File: src/rtl/program_ram_loader.sv
// program_ram_loader
//   Program RAM that the operator fills from the board switches. The CPU fetches
//   instructions from it through the fetch port, and the CPU fetches only while the
//   block is in RUN. In LOAD the CPU is held. Each debounced button press writes one
//   word at an address that advances after every write. When the block leaves load
//   mode it sends cpuReset, so the PC restarts at 0.
//
//   Ports:
//     clk          system clock (divided CPU clock)
//     reset        synchronous, active-high reset
//     loadMode     raw switch, 1 = LOAD, 0 = RUN (synchronised here)
//     loadStrobe   raw push button (synchronised and debounced here)
//     dataIn       word written in the WRITE cycle
//     cpuAddrIn    CPU fetch address (PC)
//     cpuDataOut   registered instruction to the decoder
//     cpuHold      1 = CPU must not advance
//     cpuReset     one-cycle pulse when returning to RUN from any load state
//     loadAddrOut  next write address (LED display)
//     full         sticky, set once the last address has been written
module program_ram_loader #(
  parameter int ADDR_WIDTH      = 4,
  parameter int DATA_WIDTH      = 4,
  parameter int DEBOUNCE_CYCLES = 4
) (
  input  logic                  clk,
  input  logic                  reset,
  input  logic                  loadMode,
  input  logic                  loadStrobe,
  input  logic [DATA_WIDTH-1:0] dataIn,
  input  logic [ADDR_WIDTH-1:0] cpuAddrIn,
  output logic [DATA_WIDTH-1:0] cpuDataOut,
  output logic                  cpuHold,
  output logic                  cpuReset,
  output logic [ADDR_WIDTH-1:0] loadAddrOut,
  output logic                  full
);

  localparam int DEPTH = 1 << ADDR_WIDTH;
  localparam int CNT_W = $clog2(DEBOUNCE_CYCLES + 1);

  typedef enum logic [2:0] {
    ST_RUN,
    ST_LOAD,
    ST_DEBOUNCE,
    ST_WRITE,
    ST_RELEASE
  } state_t;

  state_t                 state_reg;
  logic [CNT_W-1:0]       cnt_reg;
  logic                   mode_meta_reg;
  logic                   mode_s_reg;
  logic                   strobe_meta_reg;
  logic                   strobe_s_reg;
  logic [DATA_WIDTH-1:0]  mem [DEPTH];

  // Two-flop synchronisers for the asynchronous switch and button.
  always_ff @(posedge clk) begin
    if (reset) begin
      mode_meta_reg   <= 1'b0;
      mode_s_reg      <= 1'b0;
      strobe_meta_reg <= 1'b0;
      strobe_s_reg    <= 1'b0;
    end else begin
      mode_meta_reg   <= loadMode;
      mode_s_reg      <= mode_meta_reg;
      strobe_meta_reg <= loadStrobe;
      strobe_s_reg    <= strobe_meta_reg;
    end
  end

  // The RAM write port has no reset, so reset leaves the contents intact.
  // Reads happen only in RUN and writes only in WRITE, so the two never collide.
  always_ff @(posedge clk) begin
    if (state_reg == ST_WRITE) begin
      mem[loadAddrOut] <= dataIn;
    end
  end

  always_ff @(posedge clk) begin
    if (reset) begin
      state_reg   <= ST_RUN;
      cnt_reg     <= '0;
      cpuDataOut  <= '0;
      cpuHold     <= 1'b0;
      cpuReset    <= 1'b0;
      loadAddrOut <= '0;
      full        <= 1'b0;
    end else begin
      cpuReset   <= 1'b0;
      cpuDataOut <= '0;
      case (state_reg)
        ST_RUN: begin
          cpuDataOut <= mem[cpuAddrIn];
          cpuHold    <= 1'b0;
          if (mode_s_reg) begin
            state_reg   <= ST_LOAD;
            loadAddrOut <= '0;
            full        <= 1'b0;
            cpuHold     <= 1'b1;
          end
        end

        ST_LOAD: begin
          if (!mode_s_reg) begin
            state_reg <= ST_RUN;
            cpuHold   <= 1'b0;
            cpuReset  <= 1'b1;
          end else if (strobe_s_reg) begin
            // The cycle that first sees the button counts as high cycle number 1.
            cnt_reg   <= CNT_W'(1);
            state_reg <= (DEBOUNCE_CYCLES <= 1) ? ST_WRITE : ST_DEBOUNCE;
          end
        end

        ST_DEBOUNCE: begin
          // A mode drop wins over any button activity in the same cycle.
          if (!mode_s_reg) begin
            state_reg <= ST_RUN;
            cpuHold   <= 1'b0;
            cpuReset  <= 1'b1;
          end else if (!strobe_s_reg) begin
            state_reg <= ST_LOAD;
          end else begin
            cnt_reg <= cnt_reg + CNT_W'(1);
            if (cnt_reg == CNT_W'(DEBOUNCE_CYCLES - 1)) begin
              state_reg <= ST_WRITE;
            end
          end
        end

        ST_WRITE: begin
          loadAddrOut <= loadAddrOut + ADDR_WIDTH'(1);
          if (&loadAddrOut) begin
            full <= 1'b1;
          end
          state_reg <= ST_RELEASE;
        end

        ST_RELEASE: begin
          // A held button produces one write. The FSM waits here until the button is released.
          if (!mode_s_reg) begin
            state_reg <= ST_RUN;
            cpuHold   <= 1'b0;
            cpuReset  <= 1'b1;
          end else if (!strobe_s_reg) begin
            state_reg <= ST_LOAD;
          end
        end

        default: begin
          state_reg <= ST_RUN;
          cpuHold   <= 1'b0;
        end
      endcase
    end
  end

endmodule

File: config.mk
export PLATFORM = asap7
export DESIGN_NAME = program_ram_loader
export DESIGN_NICKNAME = d
export VERILOG_FILES = /design/src/rtl/program_ram_loader.sv
export SDC_FILE = /design/constraint.sdc
export NUM_CORES = 1
export LEC_CHECK = 0
export BUFFER_PORTS_ARGS = -buffer_cell BUFx3_ASAP7_75t_R
export CAP_MARGIN = 25
export CORE_AREA = 1 1 11.5 11.7
export CORNER = BC
export CTS_CLUSTER_SIZE = 20
export DETAILED_ROUTE_END_ITERATION = 10
export DIE_AREA = 0 0 12.5 12.7
export PLACE_DENSITY = 0.71
export SLEW_MARGIN = 20
export SYNTH_ARGS = -nofsm -noshare
export SYNTH_HDL_FRONTEND = slang
export SYNTH_SLANG_ARGS = --single-unit
File: constraint.sdc
# times in ps, capacitances in fF
create_clock -name clk -period 372 [get_ports clk]
set_input_delay 37.2 -clock clk [delete_from_list [all_inputs] [get_ports clk]]
set_output_delay 37.2 -clock clk [all_outputs]
set_load 5 [all_outputs]
==> impl_metrics.tcl, run 1 <==
set metrics [dict create \
    regMostFlops "mem" \
    final_area_um2 62.3 \
    swShare 0.235 \
    track_usage 0.0784 \
    vias 3752 \
    final_cells 543 \
    htree_levels 3 \
    floorplan.initialDensity 0.539 \
    crit_required_ps 411 \
    drtIter0Drc 77 \
    cts_tree "built" \
    wl_m3_um 465 \
    fin_skew_ps 4.06 \
    nets 472 \
    n_antenna_cell 0 \
    period_minus_slack_ps 237 \
    cts_setup_buffers 0 \
    cap_violations 0 \
    dpl.cell_count 524 \
    cts-resized-gates 0 \
    p_per_area_mw_per_mm2 9900 \
    status "finished, final reports clean" \
    worstSetupPathType "reg -> reg" \
    pin_count 23 \
    crit_start "state_reg[2]" \
    hold_path_class "in -> reg" \
    path_buf_inv 1 \
    synth_top_cell_by_area "DFFHQNx1" \
    seq_power_share 0.563 \
    ys_seq_area_frac 0.419 \
    cpPeakStageDelay_ps 73 \
    synth_area_leaders "DFFHQNx1 (42%), NAND2x1 (16%), OA21x2 (8.6%), NOR2x1 (3.8%), OA211x2 (3.5%)" \
    final_common_cell "NAND2x1" \
    crit_fanout 13 \
    r2r-end "mem[15][1]" \
    max_slew.worst_pin.slew_ps 77.6 \
    synth.net_count 471 \
    grt_pass1_wl_um 1600 \
    rows 39 \
    place.gp.congestion 0.535 \
    die_area_um2 159 \
    clockBufferDepth 2 \
    placed_area_um2 60.3 \
    power.net_switching_mw 0.145 \
    area_growth_pct 5.25 \
    cts_hold_buf 2 \
    finalMaxSlewViolations 0 \
    hold_viol 0 \
    relSlewSlack 0.757 \
    cts.reportedPaths.clkPinSlew_ps 29 \
    drc 0 \
    largest_reg_flops 64 \
    crit_path_start_kind "flip-flop" \
    core_um2 110 \
    numClockSinks 85 \
    dr.pass1.iters 2 \
    drive_above_1_share 0.308 \
    cts_made_buffers 9 \
    clk_latency_ps 48 \
    hold_start "loadMode" \
    max-vdd-ir-drop_uv 3520 \
    worst_ep_arrival_time_ps 276 \
    dr_wl_m4_um 69 \
    yosys_warnings 1 \
    post-synth-top-area-fraction 0.419 \
    die_y_um 12.7 \
    setup_viol 0 \
    total_power_mw 0.616 \
    rrSetupSlack_ps 135 \
    ant_nets 0 \
    postSynthCellCount 459 \
    grt_max_degree 21 \
    reg_top3 "mem (64), cpuDataOut (4), loadAddrOut (4)" \
    p_leak_nw 40.6 \
    avgSynthCellArea_um2 0.129 \
    p_int_mw 0.471 \
    drt_wl_total_um 987 \
    fin_crit_sh 0.636 \
    routed_via_density 6.91 \
    layout_common_cells "NAND2x1 (105), DFFHQNx1 (85), OA21x2 (50)" \
    cp_top_family "simple AND/OR/NAND/NOR gates" \
    drt-m2-wl_um 436 \
    hpwl_um 696 \
    worstPathCellList "INVx3, OR3x1, OR5x1, NAND2x1, OA21x2" \
    fmax_mhz 4230 \
    clockPowerShare 0.366 \
    rsz0062_at_grt "no" \
    whs_path_depth 3 \
    r2r_start "state_reg[2]" \
    synth_seq_cells 85 \
    critPathSlowestCell "DFFHQNx1" \
    synth_cell_type_count 30 \
    comb_power_share 0.071 \
    holdWs_ps 8.97 \
    syn_area_um2 59.2 \
    io_buffers 22 \
    grt_overflow 0 \
    hold_end "mode_meta_reg" \
    reg2reg_depth 5 \
    grt_pass1_vias 3338 \
    finalSetupTns_ps 0 \
    die_x_um 12.5 \
    endpoint_kind "flip-flop" \
    cts_root_buffer "BUFx2" \
    wl_per_cell_um 1.82 \
]
==> area by class of cell <==
| class | instances | area [um2] |
|---|---|---|
| repair buffers | 25 | 2.14 |
| multi-input cells | 299 | 29.5 |
| fillers | 607 | 47.5 |
| inverters | 40 | 1.82 |
| well taps | 78 | 2.27 |
| clock inverters | 1 | 0.0729 |
| clock buffers | 15 | 1.71 |
| flip-flops and latches | 85 | 24.8 |
==> worst reg2reg max path, delay by kind of cell, from the launching register on <==
| kind | cells | stage delay (ps) |
|---|---|---|
| simple gates | 3 | 122 |
| flops | 1 | 73 |
| compound gates | 1 | 17 |
| buf+inv | 1 | 16 |
==> metrics by stage <==
stage	setup slack, ps	util
floorplan	188	-
global placement	143	0.549
detailed placement	137	0.549
global route	129	0.567
finish	135	0.567
CTS	137	0.567
==> layer usage <==
metal	vias to the layer above	part of all wire	GRT usage
M4	18	0.070	0.0223
M3	156	0.47	0.142
M2	2040	0.44	0.203
M7	-	0	0
M1	1538	-	-
M5	0	0.015	0.0196
M6	0	0	0
==> cells by family after synthesis <==
| logic type | Yosys count | synth area share |
|---|---|---|
| flops | 85 | 0.419 |
| buf+inv | 75 | 0.0830 |
| compound gates | 111 | 0.204 |
| simple gates | 185 | 0.287 |
| fa+ha+maj | 2 | 0.00444 |
| xor+xnor | 1 | 0.00296 |
==> Yosys cell counts, drive strengths merged <==
| cell | count |
|---|---|
| NOR2 | 26 |
| AND2 | 10 |
| AO22 | 4 |
| AND5 | 5 |
| OA211 | 18 |
| OA33 | 1 |
| AO33 | 8 |
| NAND2 | 105 |
| DFFHQN | 85 |
| OR3 | 13 |
| OR4 | 8 |
| OA21 | 50 |
| AND4 | 5 |
| AND3 | 2 |
| BUF | 35 |
| MAJ | 2 |
| AOI211 | 2 |
| OR5 | 4 |
| AOI21 | 4 |
| INV | 40 |
| OAI21 | 1 |
| OR2 | 7 |
| AO21 | 22 |
| XNOR2 | 1 |
| OAI22 | 1 |
==> how the worst max path moves through the flow <==
stage                       to  slack (ps)  cells after the start
finish              mem[15][1]         135                      5
detailed placement  mem[15][0]         137                      5
global placement    mem[15][2]         143                      5
floorplan           mem[15][0]         188                      7
CTS                 mem[15][1]         137                      5
global route        mem[15][0]         129                      5
==> power groups by stage <==
| stage | clock network [mW] | registers [mW] | logic, mW |
|---|---|---|---|
| floorplan | 0 | 0.360 | 0.0346 |
| global placement | 0 | 0.361 | 0.0430 |
| detailed placement | 0 | 0.361 | 0.0431 |
| CTS | 0.228 | 0.347 | 0.0436 |
| global route | 0.238 | 0.348 | 0.0458 |
| finish | 0.226 | 0.347 | 0.0436 |
No activity file was read; power rests on OpenSTA's default activity.
==> run 2, diff against run 1 <==
--- a/config.mk
+++ b/config.mk
@@ -12,7 +12,7 @@
 export CTS_CLUSTER_SIZE = 20
 export DETAILED_ROUTE_END_ITERATION = 10
 export DIE_AREA = 0 0 12.5 12.7
-export PLACE_DENSITY = 0.71
+export PLACE_DENSITY = 0.74
 export SLEW_MARGIN = 20
 export SYNTH_ARGS = -nofsm -noshare
 export SYNTH_HDL_FRONTEND = slang
==> constraint.sdc (replaced) <==
# times in ps, capacitances in fF
create_clock -name clk -period 210 [get_ports clk]
set_input_delay 21 -clock clk [delete_from_list [all_inputs] [get_ports clk]]
set_output_delay 21 -clock clk [all_outputs]
set_load 5 [all_outputs]
==> run 2 against run 1 <==
Against the previous run:
- total power increased by 79%
- routed wire length increased by 4.7%
- clock power increased by 80%
- largest cell class unchanged
- critical path depth increased by 2
- global-route usage increased by 0.53 points
- non-clock buffer count increased by 22
- combinational power increased by 95%
- final cell count increased by 4.1%
- largest power group unchanged
- sequential share of layout area decreased by 1.1 points
- register-to-register slack got worse by 120 ps
- sequential power increased by 77%
==> impl_metrics.tcl, run 2 (synthesis gave the netlist of run 1 again) <==
set metrics [dict create \
    drc 0 \
    clockPowerShare 0.368 \
    reg2reg_depth 7 \
    die_area_um2 159 \
    cap_violations 0 \
    p_per_area_mw_per_mm2 17200 \
    io_buffers 22 \
    dr_wl_m4_um 89 \
    relSlewSlack 0.809 \
    max-vdd-ir-drop_uv 9020 \
    ant_nets 0 \
    drt-m2-wl_um 436 \
    htree_levels 3 \
    rrSetupSlack_ps 17 \
    layout_common_cells "NAND2x1 (105), DFFHQNx1 (85), OA21x2 (50)" \
    r2r-end "loadAddrOut[2]" \
    crit_path_start_kind "flip-flop" \
    holdWs_ps 3.82 \
    final_cells 565 \
    largest_reg_flops 64 \
    setup_viol 0 \
    hold_viol 0 \
    power.net_switching_mw 0.262 \
    numClockSinks 85 \
    p_int_mw 0.844 \
    pin_count 23 \
    finalMaxSlewViolations 0 \
    maxUsedRoutingLayer "M5" \
    hpwl_um 740 \
    fin_crit_sh 0.917 \
    crit_fanout 8 \
    cts.reportedPaths.clkPinSlew_ps 30 \
    grt_pass1_wl_um 1710 \
    floorplan.initialDensity 0.539 \
    core_um2 110 \
    nets 494 \
    reg_top3 "mem (64), cpuDataOut (4), loadAddrOut (4)" \
    place.gp.congestion 0.557 \
    setup_slack_ps 17.5 \
    period_minus_slack_ps 193 \
    dpl.cell_count 538 \
    grt_overflow 0 \
    rows 39 \
    crit_end "loadAddrOut[2]" \
    placed_area_um2 61.5 \
    cts_root_buffer "BUFx2" \
    die_y_um 12.7 \
    fin_skew_ps 4.29 \
    dp_slack_ps 16.0 \
    final_core_util 0.584 \
    dr.pass1.iters 2 \
    fill_cells 577 \
    wl_per_cell_um 1.83 \
    clk_latency_ps 49 \
    crit_start "state_reg[1]" \
    endpoint_kind "flip-flop" \
    grt_max_degree 18 \
    cts_tree "built" \
    comb_power_share 0.077 \
    rsz0062_at_grt "no" \
    vias 3930 \
    hold_path_class "in -> reg" \
    r2r_start "state_reg[1]" \
    drive_above_1_share 0.339 \
    max_slew.worst_pin.slew_ps 61.2 \
    regMostFlops "mem" \
    area_growth_pct 8.38 \
    grt_pass1_vias 3615 \
    final_area_um2 64.1 \
    status "finished, final reports clean" \
    routed_via_density 6.96 \
    wl_m3_um 490 \
    die_x_um 12.5 \
    crit_required_ps 249 \
    finalSetupTns_ps 0 \
    p_leak_nw 42.8 \
    drt_wl_total_um 1030 \
    drtIter0Drc 98 \
    worst_ep_arrival_time_ps 231 \
    clockBufferDepth 2 \
    cts_made_buffers 9 \
    total_power_mw 1.11 \
    swShare 0.237 \
    worstSetupPathType "reg -> reg" \
    fmax_mhz 5190 \
    final_common_cell "NAND2x1" \
    seq_power_share 0.555 \
    track_usage 0.0837 \
    n_antenna_cell 0 \
]
run 2: what timing repair did:
| item | in CTS | in global routing |
|---|---|---|
| gates resized for setup | 0 | 0 |
| endpoints found under the hold margin | 73 | 0 |
| hold buffers | 11 | 0 |
| setup buffers | 0 | 0 |
run 2: worst max-delay path, stage by stage (launching register included):
cell      delay, ps
DFFHQNx1         51
BUFx3            24
INVx1            10
AND3x1           21
BUFx3            20
OR2x2            19
OA211x2          26
AOI211x1         10
run 2: power groups by stage:
stage / clock, mW / combinational, mW / sequential, mW
floorplan: 0 / 0.0613 / 0.638
global placement: 0 / 0.0798 / 0.638
detailed placement: 0 / 0.0802 / 0.639
CTS: 0.408 / 0.0851 / 0.614
global route: 0.427 / 0.0890 / 0.615
finish: 0.407 / 0.0849 / 0.614
run 2: per-layer routing:
layer / GRT usage / up-vias
M1: - / 1583
M6: 0 / 0
M5: 0.0216 / 0
M4: 0.0221 / 19
M2: 0.213 / 2160
M3: 0.155 / 168
M7: 0 / -
run 2: how the worst min path moves through the flow:
stage                          from         endpoint  depth (start not counted)
floorplan                  loadMode    mode_meta_reg                          1
global placement    strobe_meta_reg     strobe_s_reg                          1
detailed placement  strobe_meta_reg     strobe_s_reg                          1
CTS                      loadStrobe  strobe_meta_reg                          4
global route               loadMode    mode_meta_reg                          4
finish                     loadMode    mode_meta_reg                          4
run 2: layout make-up:
| type | instances | area [um2] | area share |
|---|---|---|---|
| clock buffers | 15 | 1.75 | 0.0273 |
| clock inverters | 1 | 0.0729 | 0.00114 |
| flip-flops and latches | 85 | 24.8 | 0.387 |
| well taps | 78 | 2.27 | 0.0355 |
| multi-input cells | 299 | 29.5 | 0.460 |
| repair buffers | 47 | 3.95 | 0.0616 |
| inverters | 40 | 1.82 | 0.0284 |
